File: config.mk
export PLATFORM = asap7
export DESIGN_NAME = seg7_capture_decoder
export DESIGN_NICKNAME = d
export VERILOG_FILES = /design/src/rtl/seg7_capture_decoder.sv
export SDC_FILE = /design/constraint.sdc
export NUM_CORES = 1
export LEC_CHECK = 0
export BUFFER_PORTS_ARGS = -buffer_cell BUFx2_ASAP7_75t_R
export CAP_MARGIN = 15
export CORE_MARGIN = 0.5
export CORE_UTILIZATION = 60
export CORNER = WC
export DETAILED_ROUTE_END_ITERATION = 7
export GPL_TIMING_DRIVEN = 0
export PLACE_DENSITY = 0.82
export SETUP_SLACK_MARGIN = 40.0
export SYNTH_ARGS = -nofsm -noshare
export SYNTH_HDL_FRONTEND = slang
export SYNTH_SLANG_ARGS = --single-unit
File: constraint.sdc
# times in ps, capacitances in fF
create_clock -name clk -period 815 [get_ports clk]
set_input_delay 81.5 -clock clk [delete_from_list [all_inputs] [get_ports clk]]
set_output_delay 81.5 -clock clk [all_outputs]
set_load 0.5 [all_outputs]
File: src/rtl/seg7_capture_decoder.sv
// Snoops a multiplexed 7-segment bus and recovers per-digit BCD values.
// Glitches are filtered by a stability counter. Illegal patterns raise a sticky error.

module seg7_digit_slot (
    input  logic       clk,
    input  logic       rst_n,
    input  logic       cap_i,
    input  logic       legal_i,
    input  logic       clr_i,
    input  logic [3:0] val_i,
    input  logic       dp_i,
    output logic [3:0] bcd_o,
    output logic       dp_o,
    output logic       vld_o
);
    logic [3:0] bcd_q;
    logic       dp_q;
    logic       vld_q;

    always_ff @(posedge clk or negedge rst_n) begin
        if (!rst_n) begin
            bcd_q <= 4'd0;
            dp_q  <= 1'b0;
            vld_q <= 1'b0;
        end else begin
            // Value and dp still land on a clr edge; only validity is cleared.
            if (cap_i && legal_i) begin
                bcd_q <= val_i;
                dp_q  <= dp_i;
            end
            if (clr_i)      vld_q <= 1'b0;
            else if (cap_i) vld_q <= legal_i;
        end
    end

    assign bcd_o = bcd_q;
    assign dp_o  = dp_q;
    assign vld_o = vld_q;
endmodule

module seg7_capture_decoder #(
    parameter int NUM_DIGITS    = 4,
    parameter int STABLE_CYCLES = 4,
    parameter int IW            = (NUM_DIGITS > 1) ? $clog2(NUM_DIGITS) : 1
) (
    input  logic                    clk,
    input  logic                    rst_n,
    input  logic [7:0]              seg_in,
    input  logic [NUM_DIGITS-1:0]   an_in,
    input  logic                    clr,
    output logic [4*NUM_DIGITS-1:0] bcd_out,
    output logic [NUM_DIGITS-1:0]   dp_out,
    output logic [NUM_DIGITS-1:0]   digit_valid,
    output logic                    frame_valid,
    output logic                    err,
    output logic [IW-1:0]           err_digit
);
    localparam logic [7:0] CNT_MAX = 8'(STABLE_CYCLES);
    localparam logic [NUM_DIGITS-1:0] ONE = NUM_DIGITS'(1);

    logic [7:0]            seg_q;
    logic [NUM_DIGITS-1:0] an_q;
    logic [7:0]            cnt_q, cnt_d;
    logic [NUM_DIGITS-1:0] mask_q, mask_d, mask_nxt;
    logic                  err_q, err_d;
    logic [IW-1:0]         err_digit_q, err_digit_d;
    logic                  frame_q, frame_d;

    logic                  onehot, match, cap;
    logic [IW-1:0]         idx;
    logic                  dec_legal, dec_blank;
    logic [3:0]            dec_val;

    always_comb begin
        dec_legal = 1'b1;
        dec_blank = 1'b0;
        dec_val   = 4'd0;
        case (seg_in[7:1])
            7'b1111110: dec_val = 4'd0;
            7'b0110000: dec_val = 4'd1;
            7'b1101101: dec_val = 4'd2;
            7'b1111001: dec_val = 4'd3;
            7'b0110011: dec_val = 4'd4;
            7'b1011011: dec_val = 4'd5;
            7'b1011111: dec_val = 4'd6;
            7'b1110000: dec_val = 4'd7;
            7'b1111111: dec_val = 4'd8;
            7'b1111011: dec_val = 4'd9;
            7'b0000000: begin dec_legal = 1'b0; dec_blank = 1'b1; end
            default:    dec_legal = 1'b0;
        endcase
    end

    always_comb begin
        onehot = (an_in != '0) && ((an_in & (an_in - ONE)) == '0);
        match  = ({seg_in, an_in} == {seg_q, an_q}) && onehot;
        // Saturating at CNT_MAX makes the capture fire exactly once per stable window.
        if (!match)                cnt_d = 8'd0;
        else if (cnt_q == CNT_MAX) cnt_d = cnt_q;
        else                       cnt_d = cnt_q + 8'd1;
        cap = match && (cnt_q == CNT_MAX - 8'd1);
        idx = '0;
        for (int i = 0; i < NUM_DIGITS; i++)
            if (an_in[i]) idx = IW'(i);
    end

    always_comb begin
        mask_nxt    = mask_q | ((cap && dec_legal) ? an_in : '0);
        mask_d      = mask_nxt;
        frame_d     = 1'b0;
        err_d       = err_q;
        err_digit_d = err_digit_q;
        if (cap && !dec_legal && !dec_blank) begin
            err_d       = 1'b1;
            err_digit_d = idx;
        end
        if (clr) begin
            mask_d      = '0;
            err_d       = 1'b0;
            err_digit_d = '0;
        end else if (cap && dec_legal && (&mask_nxt)) begin
            mask_d  = '0;
            frame_d = 1'b1;
        end
    end

    always_ff @(posedge clk or negedge rst_n) begin
        if (!rst_n) begin
            seg_q       <= 8'd0;
            an_q        <= '0;
            cnt_q       <= 8'd0;
            mask_q      <= '0;
            err_q       <= 1'b0;
            err_digit_q <= '0;
            frame_q     <= 1'b0;
        end else begin
            seg_q       <= seg_in;
            an_q        <= an_in;
            cnt_q       <= cnt_d;
            mask_q      <= mask_d;
            err_q       <= err_d;
            err_digit_q <= err_digit_d;
            frame_q     <= frame_d;
        end
    end

    for (genvar g = 0; g < NUM_DIGITS; g++) begin : g_slot
        seg7_digit_slot u_slot (
            .clk     (clk),
            .rst_n   (rst_n),
            .cap_i   (cap && an_in[g]),
            .legal_i (dec_legal),
            .clr_i   (clr),
            .val_i   (dec_val),
            .dp_i    (seg_in[0]),
            .bcd_o   (bcd_out[4*g +: 4]),
            .dp_o    (dp_out[g]),
            .vld_o   (digit_valid[g])
        );
    end

    assign frame_valid = frame_q;
    assign err         = err_q;
    assign err_digit   = err_digit_q;
endmodule

File: asap7_excerpts/config.mk
# From asap7/config.mk (excerpt)
# The design's config.mk overrides what is set with ?=.
export DONT_USE_CELLS          = *x1p*_ASAP7* *xp*_ASAP7*
export DONT_USE_CELLS          += SDF* ICG*
export IO_PLACER_H             ?= M4
export IO_PLACER_V             ?= M5
export MIN_ROUTING_LAYER       ?= M2
export MIN_CLK_ROUTING_LAYER   ?= M4
export MAX_ROUTING_LAYER       ?= M7
File: asap7_excerpts/tech.lef
# From asap7/lef/asap7_tech_1x_201209.lef (excerpt)
LAYER M1
  TYPE ROUTING ;
  DIRECTION VERTICAL ;
  PITCH 0.036 ;
  WIDTH 0.018 ;
END M1
LAYER M2
  TYPE ROUTING ;
  DIRECTION HORIZONTAL ;
  WIDTH 0.018 ;
  PITCH 0.045 0.036 ;
END M2
LAYER M3
  TYPE ROUTING ;
  DIRECTION VERTICAL ;
  PITCH 0.036 ;
  WIDTH 0.018 ;
END M3
LAYER M4
  TYPE ROUTING ;
  DIRECTION HORIZONTAL ;
  PITCH 0.048 ;
  WIDTH 0.024 ;
END M4
LAYER M5
  TYPE ROUTING ;
  DIRECTION VERTICAL ;
  PITCH 0.048 ;
  WIDTH 0.024 ;
END M5
LAYER M6
  TYPE ROUTING ;
  DIRECTION HORIZONTAL ;
  PITCH 0.064 ;
  WIDTH 0.032 ;
END M6
LAYER M7
  TYPE ROUTING ;
  DIRECTION VERTICAL ;
  PITCH 0.064 ;
  WIDTH 0.032 ;
  TYPE ROUTING ;
  DIRECTION VERTICAL ;
END M7
# From asap7/lef/asap7sc7p5t_28_R_1x_220121a.lef (excerpt)
SITE asap7sc7p5t
  CLASS CORE ;
  SIZE 0.054 BY 0.270 ;
END asap7sc7p5t
File: asap7_excerpts/setRC.tcl
# From asap7/setRC.tcl (excerpt)
# kohm/um and fF/um, for estimates until the routed wires are extracted.
set_layer_rc -layer M2 -resistance 4.62311E-02 -capacitance 1.84542E-01
set_layer_rc -layer M3 -resistance 3.63251E-02 -capacitance 1.53955E-01
set_layer_rc -layer M4 -resistance 2.03083E-02 -capacitance 1.89434E-01
set_layer_rc -layer M5 -resistance 1.93005E-02 -capacitance 1.71593E-01
set_layer_rc -layer M6 -resistance 1.18619E-02 -capacitance 1.76146E-01
set_layer_rc -layer M7 -resistance 1.25311E-02 -capacitance 1.47030E-01
set_wire_rc -signal -resistance 3.23151E-02 -capacitance 1.73323E-01
set_wire_rc -clock -resistance 5.13971E-02 -capacitance 1.44549E-01
File: asap7_excerpts/cells.lib
/* An excerpt, not the whole library; the values are those that the flow read. Cells: for some kinds
   of gate, the type with the most instances after synthesis of run 1. It also covers part of the
   worst setup path after layout of run 1. Some of that path's arcs have their delay table, in full.
   All files have the units and conditions of the first. Everything else is left out. */
/* asap7/lib/NLDM/asap7sc7p5t_INVBUF_RVT_SS_nldm_220122.lib.gz */
library (asap7sc7p5t_INVBUF_RVT_SS_nldm_211120) {
  delay_model : table_lookup;
  capacitive_load_unit (1,ff);
  leakage_power_unit : "1pW";
  time_unit : "1ps";
  voltage_unit : "1V";
  input_threshold_pct_fall : 50;
  input_threshold_pct_rise : 50;
  nom_temperature : 100;
  nom_voltage : 0.63;
  output_threshold_pct_fall : 50;
  output_threshold_pct_rise : 50;
  slew_lower_threshold_pct_fall : 10;
  slew_lower_threshold_pct_rise : 10;
  slew_upper_threshold_pct_fall : 90;
  slew_upper_threshold_pct_rise : 90;
  operating_conditions (PVT_0P63V_100C) {
    process : 1;
    temperature : 100;
    voltage : 0.63;
  }
  lu_table_template (delay_template_7x7_x1) {
    variable_1 : input_net_transition;
    variable_2 : total_output_net_capacitance;
  }
  cell (BUFx2_ASAP7_75t_R) {
    area : 0.0729;
    leakage_power () {
      value : 1885.9;
    }
    pin (Y) {
      direction : output;
      function : "A";
      max_capacitance : 92.16;
    }
    pin (A) {
      direction : input;
      capacitance : 0.5065;
      rise_capacitance : 0.5065;
      fall_capacitance : 0.506375;
    }
  }
  cell (BUFx3_ASAP7_75t_R) {
    area : 0.08748;
    pin (Y) {
      direction : output;
      function : "A";
      max_capacitance : 92.16;
      timing () {
        related_pin : "A";
        timing_sense : positive_unate;
        timing_type : combinational;
        cell_rise (delay_template_7x7_x1) {
          index_1 ("5, 10, 20, 40, 80, 160, 320");
          index_2 ("1.44, 2.88, 5.76, 11.52, 23.04, 46.08, 92.16");
          values ( \
            "21.6123, 25.3873, 32.0785, 44.7256, 69.5331, 118.873, 217.384", \
            "23.3848, 27.1437, 33.8478, 46.5008, 71.3093, 120.657, 219.173", \
            "27.1431, 30.8771, 37.5719, 50.2205, 75.0318, 124.384, 222.905", \
            "33.8486, 37.6256, 44.2903, 56.9299, 81.7746, 131.14, 229.669", \
            "43.5504, 47.4832, 54.324, 67.0602, 91.8163, 141.166, 239.709", \
            "57.0291, 61.3566, 68.4197, 81.1013, 105.991, 155.123, 253.688", \
            "75.1665, 80.082, 87.7301, 100.672, 125.284, 174.562, 273.628" \
          );
        }
      }
    }
    pin (A) {
      direction : input;
      capacitance : 0.587707;
      rise_capacitance : 0.587656;
      fall_capacitance : 0.587707;
    }
  }
  cell (INVx1_ASAP7_75t_R) {
    area : 0.04374;
    leakage_power () {
      value : 707.158;
    }
    pin (Y) {
      direction : output;
      function : "!A";
      max_capacitance : 46.08;
    }
    pin (A) {
      direction : input;
      capacitance : 0.578766;
      rise_capacitance : 0.578766;
      fall_capacitance : 0.578112;
    }
  }
}
/* asap7/lib/NLDM/asap7sc7p5t_SEQ_RVT_SS_nldm_220123.lib */
library (asap7sc7p5t_SEQ_RVT_SS_nldm_220123) {
  cell (DFFASRHQNx1_ASAP7_75t_R) {
    area : 0.37908;
    leakage_power () {
      value : 4004.39;
    }
    pin (QN) {
      direction : output;
      function : "IQN";
      max_capacitance : 46.08;
    }
    pin (CLK) {
      direction : input;
      capacitance : 0.433982;
      rise_capacitance : 0.433982;
      fall_capacitance : 0.433396;
    }
    pin (D) {
      direction : input;
      capacitance : 0.527811;
      rise_capacitance : 0.527811;
      fall_capacitance : 0.521693;
    }
    pin (RESETN) {
      direction : input;
      capacitance : 0.704025;
      rise_capacitance : 0.704025;
      fall_capacitance : 0.701066;
    }
    pin (SETN) {
      direction : input;
      capacitance : 1.02641;
      rise_capacitance : 1.02641;
      fall_capacitance : 1.0259;
    }
    ff (IQN,IQNN) {
      clear : "!SETN";
      clocked_on : "CLK";
      next_state : "!D";
      preset : "!RESETN";
    }
  }
}
/* asap7/lib/NLDM/asap7sc7p5t_SIMPLE_RVT_SS_nldm_211120.lib.gz */
library (asap7sc7p5t_SIMPLE_RVT_SS_nldm_211120) {
  lu_table_template (delay_template_7x7_x1) {
    variable_1 : input_net_transition;
    variable_2 : total_output_net_capacitance;
  }
  cell (AND3x1_ASAP7_75t_R) {
    area : 0.08748;
    pin (Y) {
      direction : output;
      function : "(A * B * C)";
      max_capacitance : 46.08;
      timing () {
        related_pin : "C";
        timing_sense : positive_unate;
        timing_type : combinational;
        cell_rise (delay_template_7x7_x1) {
          index_1 ("5, 10, 20, 40, 80, 160, 320");
          index_2 ("0.72, 1.44, 2.88, 5.76, 11.52, 23.04, 46.08");
          values ( \
            "34.1671, 40.0659, 50.325, 69.287, 106.292, 179.949, 327.05", \
            "35.3801, 41.2775, 51.5243, 70.4893, 107.495, 181.143, 328.236", \
            "37.4584, 43.3285, 53.571, 72.5493, 109.565, 183.218, 330.315", \
            "41.2338, 47.1267, 57.3482, 76.3289, 113.352, 187.009, 334.128", \
            "47.3412, 53.3992, 63.8947, 83.0765, 120.132, 193.68, 340.797", \
            "56.6691, 63.0106, 73.7099, 93.0475, 130.483, 204.179, 351.303", \
            "70.0145, 76.8904, 88.2058, 107.824, 145.312, 219.354, 366.719" \
          );
        }
      }
    }
    pin (A) {
      direction : input;
      capacitance : 0.548668;
      rise_capacitance : 0.547046;
      fall_capacitance : 0.548668;
    }
    pin (B) {
      direction : input;
      capacitance : 0.511133;
      rise_capacitance : 0.511133;
      fall_capacitance : 0.501984;
    }
    pin (C) {
      direction : input;
      capacitance : 0.510343;
      rise_capacitance : 0.510343;
      fall_capacitance : 0.499426;
    }
  }
  cell (AND4x1_ASAP7_75t_R) {
    area : 0.10206;
    leakage_power () {
      value : 1383.4;
    }
    pin (Y) {
      direction : output;
      function : "(A * B * C * D)";
      max_capacitance : 46.08;
    }
    pin (A) {
      direction : input;
      capacitance : 0.553061;
      rise_capacitance : 0.552403;
      fall_capacitance : 0.553061;
    }
    pin (B) {
      direction : input;
      capacitance : 0.510941;
      rise_capacitance : 0.510941;
      fall_capacitance : 0.502132;
    }
    pin (C) {
      direction : input;
      capacitance : 0.507309;
      rise_capacitance : 0.507309;
      fall_capacitance : 0.496968;
    }
    pin (D) {
      direction : input;
      capacitance : 0.526481;
      rise_capacitance : 0.526481;
      fall_capacitance : 0.514802;
    }
  }
}
======== Word-level counts from Yosys, hierarchy flattened ========
Cells that the tools add are included.
storage, ports and cells
  memory bits (read-only) ................. 0
  bits in latches ......................... 0
  bits in writable memories ............... 0
  bits in registers ....................... 52
  memories ................................ 0
  output and inout bits ................... 28
cells by class
  reductions and logical operators ........ 27
  eq/ne operators ......................... 14
  shifts and indexed selects .............. 0
  magnitude comparators ................... 0
  muxes and demuxes ....................... 25
  divide/modulo/power cells ............... 0
  $mul .................................... 0
  bitwise logic cells ..................... 2
  add/subtract/negate cells ............... 2
operators by type and width
  operator             number
  $eq 7x7->1 const B   8
  $pmux 4 s9           1
  $mux 8               2
  $logic_and 1x1->1    15
  $mux 1               15
  $eq 7x6->1 const B   2
  $eq 12x12->1         1
  $mux 4               3
  $reduce_bool 2->1    5
  $reduce_or 10->1     1
  $add 8x1->8 const B  1
  $eq 8x2->1 const B   1
  $eq 8x3->1 const B   1
  $mux 2               4
  $logic_not 7->1      1
  $and 4x4->4          1
  $logic_not 4->1      1
  $or 4x4->4           1
  $reduce_and 4->1     1
  $reduce_bool 4->1    1
  $sub 4x1->4 const B  1
  $logic_not 1->1      2
  $ne 2x2->1 const B   1

======== Longest topological paths before layout ========
Gate-level depths: netlist of run 1.
  word-level depth ........................ 13
  depth in mapped cells ................... 10
  depth with buffers taken out ............ 6

======== By module ========
From an unflattened synthesis of run 1, not the netlist that was laid out.
unflattened totals
  cell total of the unflattened synthesis .. 284
  area, all modules ....................... 42.632 um^2
by module, submodules not included
  module                instances  area each (um^2)  cells an instance  seq. area each (um^2)
  seg7_capture_decoder  1          24.786            168                10.614
  seg7_digit_slot       4          4.461             29                 2.274

======== Least setup slack after synthesis of run 1 ========
OpenSTA, ideal clock, no wires.
  kind .................................... input -> register
  start ................................... input port seg_in[6]
  end ..................................... register mask_q[0]
  stages on the path ...................... 10
  setup time .............................. 32.4 ps
  required time ........................... 782.6 ps
  arrival ................................. 476.8 ps
  path slack .............................. 305.7 ps
  cell sequence ........................... BUFx4f XNOR2x1 OR4x1 OR3x1 BUFx2 NOR3x1 BUFx3 AND3x1 OA211x2 BUFx6f
between the ends
  longest elaborated chain between the ends .. 10
  elaborated cells between the ends (all ways) .. 22
RTL lines
  item                                                                    RTL line  text
  start: declaration                                                      48        input logic [7:0] seg_in,
  $eq 7x7->1, or another cell as far along                                78        case (seg_in[7:1])
  $reduce_or 10->1 (no line) / $logic_and 1x1->1 (equally long branches)  n/a
  $mux 1 / $logic_and 1x1->1 (equally long branches)                      78, 101
  $logic_and 1x1->1 (*)                                                   108, 121
  $mux 4                                                                  108       mask_nxt = mask_q | ((cap && dec_legal) ? an_in : '0);
  $or 4x4->4                                                              108
  $reduce_and 4->1                                                        121       end else if (cap && dec_legal && (&mask_nxt)) begin
  $logic_and 1x1->1                                                       121
  $mux 4 (*)                                                              121
  $mux 4 (*)                                                              117       if (clr) begin
  net mask_d[0]                                                           64        logic [NUM_DIGITS-1:0] mask_q, mask_d, mask_nxt;
  end signal: assignment                                                  140       mask_q <= mask_d;
  end: declaration                                                        64
Mark *: on every way through the listed nets, which the timed path passes. The rest lies on a longest branch.
A chain may end at the register's enable or synchronous reset.

======== Worst setup path in the final report of run 1 ========
  start ................................... register an_q[0]
  end ..................................... register mask_q[0]
between the ends
  longest elaborated chain between the ends .. 10
RTL lines
  item                      RTL line  text
  start: declaration        62        logic [NUM_DIGITS-1:0] an_q;
  start signal: assignment  138       an_q <= an_in;
  $eq 12x12->1 (*)          96        match = ({seg_in, an_in} == {seg_q, an_q}) && onehot;
  $logic_and 1x1->1 (*)     96
  $logic_and 1x1->1 (*)     101       cap = match && (cnt_q == CNT_MAX - 8'd1);
  $logic_and 1x1->1 (*)     108, 121
  $mux 4                    108
  $or 4x4->4                108
  $reduce_and 4->1          121
  $logic_and 1x1->1         121
  $mux 4 (*)                121
  $mux 4 (*)                117
  net mask_d[0]             64
Marks and branches as above.

======== Cells and area after synthesis of run 1, for the excerpt's cell types ========
instances and area
  cell              number  area of all instances (um^2)
  DFFASRHQNx1       52      19.712
  INVx1             50      2.187
  AND4x1            24      2.449
  BUFx2             23      1.677
  AND3x1            13      1.137
  BUFx3             4       0.350
  other types (25)  124     14.463
  all cells         290     41.976

======== Cell delays on the worst setup path of the routed design of run 1 ========
Loads are pin plus wire capacitance. Wire resistance can move a delay away from a plain table lookup.
start of the path
  kind .................................... register -> register
  launch clock arrival .................... 85.6 ps
arc by arc
  cell         pins       transitions   input wire delay (ps)  slew at the input (ps)  fanout  output load (fF)  cell delay (ps)  output arrival (ps)
  DFFASRHQNx1  CLK to QN  rise to rise  0.0                    68.2                    1       0.96              98.3             183.8
  XNOR2x2      B to Y     rise to fall  0.1                    33.2                    1       0.66              56.5             240.4
  OR4x1        D to Y     fall to fall  0.1                    14.8                    2       2.24              70.4             310.9
  OR3x1        B to Y     fall to fall  0.5                    39.1                    1       0.52              48.3             359.6
  BUFx2        A to Y     fall to fall  0.0                    16.6                    8       5.85              44.2             403.9
  NOR3x1       A to Y     fall to rise  0.7                    37.5                    5       3.35              39.7             444.3
  BUFx3        A to Y     rise to rise  0.1                    65.6                    10      7.48              54.3             498.6
  AND3x1       C to Y     rise to rise  0.2                    43.6                    1       0.51              40.1             538.9
  OA211x2      A2 to Y    rise to rise  0.0                    18.7                    1       1.13              39.8             578.7
  BUFx6f       A to Y     rise to rise  0.0                    20.6                    1       0.62              23.3             602.1
at the end point
  arrival ................................. 602.2 ps
  required time ........................... 878.9 ps
  path slack .............................. 276.7 ps

==> out/metrics.yaml, run 1 <==
clock_path_buffers: 2
crit_fanout: 10
syn_inst: 290
wl_per_cell_um: 1.54
stdcell_count: 467
min_delay_path_depth: 2
slew_viol_final: 0
firstDrtPassIters: 3
overflow: 0
root_buffer: "BUFx2"
status: "completed"
ir_drop_mv: 0.760
yosys.area.top_type: "DFFASRHQNx1"
holdPathEnd: "seg_q[4]"
cts.sinks: 52
initial_core_util_pct: 62.3
setup-violations-final: 0
row_count: 30
grt_pass1_vias: 2764
core_um2: 67.4
synth_top_area_share_pct: 47.0
cp-start-kind: "flip-flop"
cts_tree: "built"
numPortBuffers: 42
ys_seq_area_share_pct: 47.0
syn_to_final_growth_pct: 22.5
rrSetupSlack_ps: 277
r2r_cells: 9
clk-insertion-delay-late_ps: 89
required_ps: 879
grt_max_degree: 22
synth-seq-cells: 52
grt_first_pass_wirelength_um: 1210
crit_type: "flip-flop to flip-flop"
nNetsFinal: 421
die_x_um: 9.36
drive_gt1_share_pct: 32.7
wirelength_um: 721
fin_tns_setup_ps: 0
drv_cap: 0
yosys-top-cells-area: "DFFASRHQNx1 (47%), AND4x1 (5.8%), INVx1 (5.2%)"
hold_viol: 0
first_iter_violations: 35
die_height_um: 9.36
critPathCaptureType: "flip-flop"
min_path_type: "input port to flip-flop"
leakage_nw: 564
hpwlAfterDp_um: 550
syn_area_um2: 42.0
arrival_ps: 602
io_pins: 43
relSlewSlack_pct: 68.1
cts.htree.levels: 2
power.density_nw_per_um2: 1680
finClkSkew_ps: 11.1
cts_buffers: 5
drtAntennaViolNets: 0
tightest_slew_ps: 102
synth_cell_types: 31
hold_path.startpoint: "seg_in[4]"
r2r_end: "mask_q[0]"
fillers: 358
placed_cells: 445
antennaDiodeCount: 0
synthMostInstantiatedCell: "DFFASRHQNx1"
fin_crit_ps: 538
viasPerCell: 6.36
async_flop_share_pct: 100
fmax_ghz: 1.86
post-route-period-util_pct: 66.0
rsz0062_at_grt: "no"
r2r-start: "an_q[0]"
avgSynthCellArea_um2: 0.145
drc: 0
synth_ff_type: "DFFASRHQNx1"
synth_warnings: 1
num_vias: 2969
grt_usage_pct: 10.8
routabilityCongestion: 0.563
post-cts-setup-buffers: 0
cts.reportedPaths.clkPinSlew_ps: 68
synth_common_cells: "DFFASRHQNx1 (52), INVx1 (50), AND4x1 (24), BUFx2 (23), AOI21x1 (15)"
design.die.area_um2: 87.7
worst max-delay path, cell delays in order, from the launching register on:
cell and delay [ps]:
DFFASRHQNx1 98, XNOR2x2 56, OR4x1 70, OR3x1 48
BUFx2 44, NOR3x1 40, BUFx3 54, AND3x1 40
OA211x2 40, BUFx6f 23
kinds of logic (layout without fill, tap and decap cells):
| kind of cell | after synthesis | after routing | synth area share (%) |
|---|---|---|---|
| other cells | 1 | 52 | 0.104 |
| simple gates | 87 | 87 | 20.5 |
| compound gates | 51 | 51 | 14.2 |
| xor+xnor | 14 | 14 | 5.52 |
| flops | 52 | 52 | 47.0 |
| buf+inv | 85 | 151 | 12.7 |
repair_timing:
| action | 4_1_cts | 5_1_grt |
|---|---|---|
| hold endpoints to repair | 23 | 1 |
| resized for setup | 0 | 0 |
| hold buffers | 13 | 1 |
layout make-up:
| cell class | instances | area [um^2] | area share [%] |
|---|---|---|---|
| tie cells | 52 | 2.27 | 4.42 |
| inverters | 50 | 2.19 | 4.25 |
| plain buffers | 35 | 3.13 | 6.10 |
| clock buffers | 7 | 0.773 | 1.50 |
| multi-input cells | 152 | 16.9 | 32.9 |
| repair buffers | 58 | 4.58 | 8.91 |
| well taps | 60 | 1.75 | 3.40 |
| flip-flops and latches | 52 | 19.7 | 38.3 |
| clock inverters | 1 | 0.102 | 0.199 |
worst max-delay path by stage:
stage                            to  slack, ps  cells past startpoint      start
final                     mask_q[0]        277                      9    an_q[0]
after global routing      mask_q[0]        260                      9    an_q[0]
after CTS                 mask_q[0]        273                      9    an_q[0]
after detailed placement  mask_q[0]        248                     10  seg_in[0]
after global placement    mask_q[1]        250                     10  seg_in[0]
after floorplan           mask_q[0]        306                     10  seg_in[6]
layout by cell type (no fill, tap or decap), types with 7 or more instances in the layout:
cell type    instances
OR3x1                7
INVx1               50
AOI21x1             15
AND4x1              24
BUFx2               84
NAND2x1             10
OR4x1                9
XNOR2x2              7
OA211x2             11
TIEHIx1             52
AND3x1              13
DFFASRHQNx1         52
NOR2x1               7
AO21x1              11
power by group:
part | internal [mW] | switching (mW)
logic | 0.00523 | 0.00780
clock network | 0.0138 | 0.0185
registers | 0.0403 | 0.000366
flip-flops by register name (all words and copies together), names as in the netlist, 2 cells and up:
signal / count
g_slot.u_slot.bcd_o: 16
cnt_q: 8
seg_q: 8
an_q: 4
g_slot.u_slot.dp_o: 4
g_slot.u_slot.vld_o: 4
mask_q: 4
err_digit: 2
per-layer routing:
| metal | routed length (um) | vias up | GRT usage [%] |
|---|---|---|---|
| M5 | 22 | 0 | 2.99 |
| M7 | 0 | - | 0 |
| M4 | 65 | 31 | 2.58 |
| M3 | 380 | 178 | 22.5 |
| M6 | 0 | 0 | 0 |
| M1 | - | 1141 | - |
| M2 | 252 | 1619 | 24.9 |
metrics by stage:
stage	cell area [um^2]	hold slack, ps	power (mW)	utilization [%]	worst slack, ps
2_1_floorplan	44.2	53.3	0.0504	-	306
3_3_place_gp	49.0	83.9	0.0539	72.8	250
3_5_place_dp	49.5	84.5	0.0546	73.5	248
4_1_cts	51.3	1.92	0.0868	76.2	273
5_1_grt	51.4	4.68	0.0891	76.3	260
6_report	51.4	11.5	0.0866	76.3	277
Note: power is estimated with default switching activity, not from simulation.
==> run 2: changes to the inputs <==
--- a/config.mk
+++ b/config.mk
@@ -8,11 +8,11 @@
 export BUFFER_PORTS_ARGS = -buffer_cell BUFx2_ASAP7_75t_R
 export CAP_MARGIN = 15
 export CORE_MARGIN = 0.5
-export CORE_UTILIZATION = 60
+export CORE_UTILIZATION = 58
 export CORNER = WC
 export DETAILED_ROUTE_END_ITERATION = 7
 export GPL_TIMING_DRIVEN = 0
-export PLACE_DENSITY = 0.82
+export PLACE_DENSITY = 0.79
 export SETUP_SLACK_MARGIN = 40.0
 export SYNTH_ARGS = -nofsm -noshare
 export SYNTH_HDL_FRONTEND = slang
==> constraint.sdc (replaced) <==
# times in ps, capacitances in fF
create_clock -name clk -period 520 [get_ports clk]
set_input_delay 52 -clock clk [delete_from_list [all_inputs] [get_ports clk]]
set_output_delay 52 -clock clk [all_outputs]
set_load 0.5 [all_outputs]
==> out/metrics.yaml, run 2 (synthesis results as in run 1) <==
drtAntennaViolNets: 0
numPortBuffers: 42
hold_viol: 0
fin_tns_setup_ps: 0
cts_buffers: 5
drv_cap: 0
relSlewSlack_pct: 49.5
crit_fanout: 6
setup-violations-final: 0
mostFrequentLayoutCells: "BUFx2 (109), DFFASRHQNx1 (52), TIEHIx1 (52)"
design.die.area_um2: 90.4
routabilityCongestion: 0.571
ir_drop_mv: 1.23
finClkSkew_ps: 11.6
postLayoutCellArea_um2: 54.3
min_path_type: "input port to flip-flop"
overflow: 0
largest_register_ffs: 16
fillers: 352
drive_gt1_share_pct: 38.7
grt_usage_pct: 11.1
antennaDiodeCount: 0
initial_core_util_pct: 59.5
critPathCaptureType: "flip-flop"
m4WireLength_um: 63
whs_ps: 4.22
final_common_cell: "BUFx2"
grt_pass1_vias: 2963
grt_first_pass_wirelength_um: 1280
cts.sinks: 52
syn_to_final_growth_pct: 29.2
cts.htree.levels: 2
clk-insertion-delay-late_ps: 90
fmax_ghz: 1.96
die_height_um: 9.51
cts_tree: "built"
crit_type: "flip-flop to flip-flop"
nNetsFinal: 456
tightest_slew_ps: 162
cts.reportedPaths.clkPinSlew_ps: 76
post-route-period-util_pct: 98.3
num_vias: 3166
cpPeakStageDelay_ps: 112
firstDrtPassIters: 4
viasPerCell: 6.28
drc: 0
grt_max_degree: 29
core_um2: 70.5
critPathBufInv: 3
slew_viol_final: 0
rsz0062_at_grt: "yes"
fin_crit_ps: 511
critical_path.top_delay_family: "simple AND/OR/NAND/NOR gates"
hpwlAfterDp_um: 555
status: "completed"
wl_per_cell_um: 1.56
slowest_stage: "DFFASRHQNx1"
wl_m2_um: 278
cp-start-kind: "flip-flop"
placed_cells: 446
root_buffer: "BUFx2"
cp_cell_sequence: "XNOR2x1 -> OR4x1 -> OR4x1 -> BUFx6f -> NOR3x2 -> BUFx3 -> AO21x1 -> OA211x2 -> BUFx2"
required_ps: 584
route.m3.wl_um: 422
io_pins: 43
clock_path_buffers: 2
die_x_um: 9.51
place_area_um2: 49.6
row_count: 31
power.density_nw_per_um2: 2380
wirelength_um: 786
first_iter_violations: 45
leakage_nw: 622
arrival_ps: 575
crit_top_cell: "OR4x1"
stdcell_count: 504
run 2: through the flow:
stage	setup WS [ps]	total power, mW	utilization (%)
6_report	8.72	0.129	76.9
5_1_grt	-0.579	0.133	76.9
4_1_cts	12.7	0.128	75.8
3_5_place_dp	-9.72	0.0851	70.4
3_3_place_gp	-7.49	0.0842	69.9
2_1_floorplan	22.7	0.0788	-
run 2: metal layers:
metal  part of all wire, %  vias up  track usage [%]
M1                       -     1211                -
M2                      35     1727             25.2
M3                      54      191             24.4
M4                     8.0       37             2.12
M5                     2.7        0             2.59
M6                       0        0                0
M7                       0        -                0
run 2: tightest hold or removal path, stage by stage:
cell and delay (ps):
BUFx2 23, BUFx2 28, BUFx2 28
run 2: final cells by class:
class | instances | area, um^2 | area share (%)
clock buffer | 5 | 0.365 | 0.672
clock inverter | 3 | 0.277 | 0.511
multi-input combinational | 152 | 17.1 | 31.5
inverter | 50 | 2.19 | 4.03
timing repair buffer | 93 | 7.19 | 13.2
tie | 52 | 2.27 | 4.19
sequential | 52 | 19.7 | 36.3
buffer | 35 | 3.34 | 6.15
tap | 62 | 1.81 | 3.33
run 2: final timing paths:
path	startpoint	end	slack (ps)	cells after the start
worst min register to register	g_slot[3].u_slot.bcd_o[1]	g_slot[3].u_slot.bcd_o[1]	78	1
worst max-delay path	seg_q[1]	g_slot[2].u_slot.vld_o	9	9
worst min-delay path	an_in[2]	an_q[2]	4	3
max in group asynchronous	rst_n	g_slot[3].u_slot.vld_o	421	4
min in group asynchronous	rst_n	seg_q[5]	7	4
worst max register to register	seg_q[1]	g_slot[2].u_slot.vld_o	9	9
run 2: power breakdown:
part           switching, mW  internal [mW]
clock                 0.0310         0.0107
combinational         0.0130        0.00979
sequential          0.000607         0.0632
run 2: timing repair:
| action | 4_1_cts | 5_1_grt |
|---|---|---|
| hold buffers | 29 | 5 |
| endpoints found under the setup margin | 26 | 33 |
| pin swaps | 6 | 7 |
| setup buffers | 12 | 3 |
| cloned | 1 | 0 |
| endpoints found under the hold margin | 40 | 5 |
| gates resized for setup | 6 | 7 |
==> run 3: changes to the inputs <==
--- a/config.mk
+++ b/config.mk
@@ -8,11 +8,11 @@
 export BUFFER_PORTS_ARGS = -buffer_cell BUFx2_ASAP7_75t_R
 export CAP_MARGIN = 15
 export CORE_MARGIN = 0.5
-export CORE_UTILIZATION = 58
+export CORE_UTILIZATION = 51
 export CORNER = WC
 export DETAILED_ROUTE_END_ITERATION = 7
 export GPL_TIMING_DRIVEN = 0
-export PLACE_DENSITY = 0.79
+export PLACE_DENSITY = 0.71
 export SETUP_SLACK_MARGIN = 40.0
 export SYNTH_ARGS = -nofsm -noshare
 export SYNTH_HDL_FRONTEND = slang
==> out/metrics.yaml, run 3 (synthesis results as in run 1) <==
grt_usage_pct: 9.67
cpPeakStageDelay_ps: 112
numPortBuffers: 42
wl_per_cell_um: 1.50
clock_path_buffers: 2
cp-start-kind: "flip-flop"
relSlewSlack_pct: 45.7
fmax_ghz: 1.98
min_delay_path_depth: 3
nNetsFinal: 459
grt_first_pass_wirelength_um: 1250
cts.htree.levels: 2
io_pins: 43
root_buffer: "BUFx2"
r2r_cells: 9
cts_tree: "built"
leakage_nw: 641
drc: 0
critPathCaptureType: "flip-flop"
viasPerCell: 6.06
post-route-period-util_pct: 97.3
r2r-start: "seg_q[1]"
status: "completed"
holdPathEnd: "an_q[0]"
placed_cells: 450
wirelength_um: 765
arrival_ps: 572
firstDrtPassIters: 5
mostFrequentLayoutCells: "BUFx2 (107), DFFASRHQNx1 (52), TIEHIx1 (52)"
num_vias: 3095
crit_type: "flip-flop to flip-flop"
hpwlAfterDp_um: 543
slew_viol_final: 0
routabilityCongestion: 0.564
fillers: 464
rrSetupSlack_ps: 14
core_um2: 80.4
grt_max_degree: 27
grt_pass1_vias: 2802
fin_crit_ps: 506
cp_cell_sequence: "XNOR2x1 -> OR4x1 -> OR4x1 -> BUFx6f -> NOR3x2 -> BUFx6f -> AND3x1 -> OA211x2 -> BUFx6f"
cts.reportedPaths.clkPinSlew_ps: 79
fin_util_pct: 68.1
initial_core_util_pct: 52.2
largest_register_ffs: 16
ir_drop_mv: 0.913
drv_cap: 0
design.die.area_um2: 101
die_x_um: 10.1
critPathBufInv: 3
crit_fanout: 7
setup-violations-final: 0
rsz0062_at_grt: "yes"
clk-insertion-delay-late_ps: 90
required_ps: 586
cp.depth: 9
power.density_nw_per_um2: 2350
tightest_slew_ps: 174
first_iter_violations: 46
r2r_end: "mask_q[0]"
min_path_type: "input port to flip-flop"
hold_viol: 0
syn_to_final_growth_pct: 30.4
stdcell_count: 511
drive_gt1_share_pct: 39.1
slowest_stage: "DFFASRHQNx1"
finClkSkew_ps: 12.0
critical_path.top_delay_family: "simple AND/OR/NAND/NOR gates"
drtAntennaViolNets: 0
overflow: 0
row_count: 33
cts_buffers: 5
die_height_um: 10.1
crit_top_cell: "BUFx6f"
cts.sinks: 52
final_common_cell: "BUFx2"
hold_path.startpoint: "an_in[0]"
antennaDiodeCount: 0
[run 3: cell types whose count changed in the layout (fill, tap and decap cells not counted)]
cell,before,now
BUFx3,11,15
BUFx4f,3,2
BUFx2,109,107
BUFx6f,9,11
[run 3: metrics by stage]
step / setup WS [ps] / total power [mW] / setup TNS, ps / hold WS (ps) / instance area [um^2]
2_1_floorplan: 22.7 / 0.0788 / 0 / 23.8 / 44.4
3_3_place_gp: -10.1 / 0.0843 / -53.2 / 60.6 / 49.4
3_5_place_dp: -11.6 / 0.0851 / -86.8 / 60.7 / 49.7
4_1_cts: 12.3 / 0.129 / 0 / 0.602 / 53.9
5_1_grt: 7.67 / 0.133 / 0 / 0.619 / 54.7
6_report: 14.0 / 0.129 / 0 / 7.81 / 54.7
[run 3: how the worst max path moves through the flow]
stage	startpoint	endpoint
floorplan	seg_q[1]	mask_q[0]
global placement	seg_in[7]	mask_q[2]
detailed placement	seg_in[7]	mask_q[0]
CTS	seg_q[2]	mask_q[0]
global route	seg_q[5]	mask_q[3]
finish	seg_q[1]	mask_q[0]
[run 3: report_power, final]
part | internal (mW) | switching (mW)
logic | 0.00976 | 0.0128
registers | 0.0632 | 0.000582
clock network | 0.0107 | 0.0312
total | 0.0837 | 0.0445
[run 3: metal layers]
metal	wire length (um)	vias up	part of all wire [%]	global-route usage, %
M7	0	-	0	0
M6	0	0	0	0
M5	24	0	3.1	2.53
M4	50	32	6.5	1.87
M3	397	146	52	20.0
M2	292	1700	38	22.8
M1	-	1217	-	-
[run 3: worst register-to-register path, stage by stage, from the launching register on]
cell	delay (ps)
DFFASRHQNx1	112
XNOR2x1	38
OR4x1	67
OR4x1	61
BUFx6f	36
NOR3x2	32
BUFx6f	38
AND3x1	35
OA211x2	40
BUFx6f	24
[run 3: repair_timing]
action,4_1_cts,5_1_grt
endpoints found under the setup margin,32,33
endpoints found under the hold margin,42,2
gates cloned,2,0
setup buffers,9,7
pin swaps,10,5
resized for setup,13,3
hold buffers,33,2
[run 3: final cells by class]
| class | instances | area, um^2 | area share, % |
|---|---|---|---|
| multi-input cells | 152 | 17.1 | 31.2 |
| flip-flops and latches | 52 | 19.7 | 36.0 |
| repair buffers | 96 | 7.49 | 13.7 |
| well taps | 66 | 1.92 | 3.52 |
| inverters | 50 | 2.19 | 3.99 |
| clock inverters | 3 | 0.277 | 0.506 |
| tie cells | 52 | 2.27 | 4.15 |
| plain buffers | 35 | 3.41 | 6.23 |
| clock buffers | 5 | 0.365 | 0.666 |
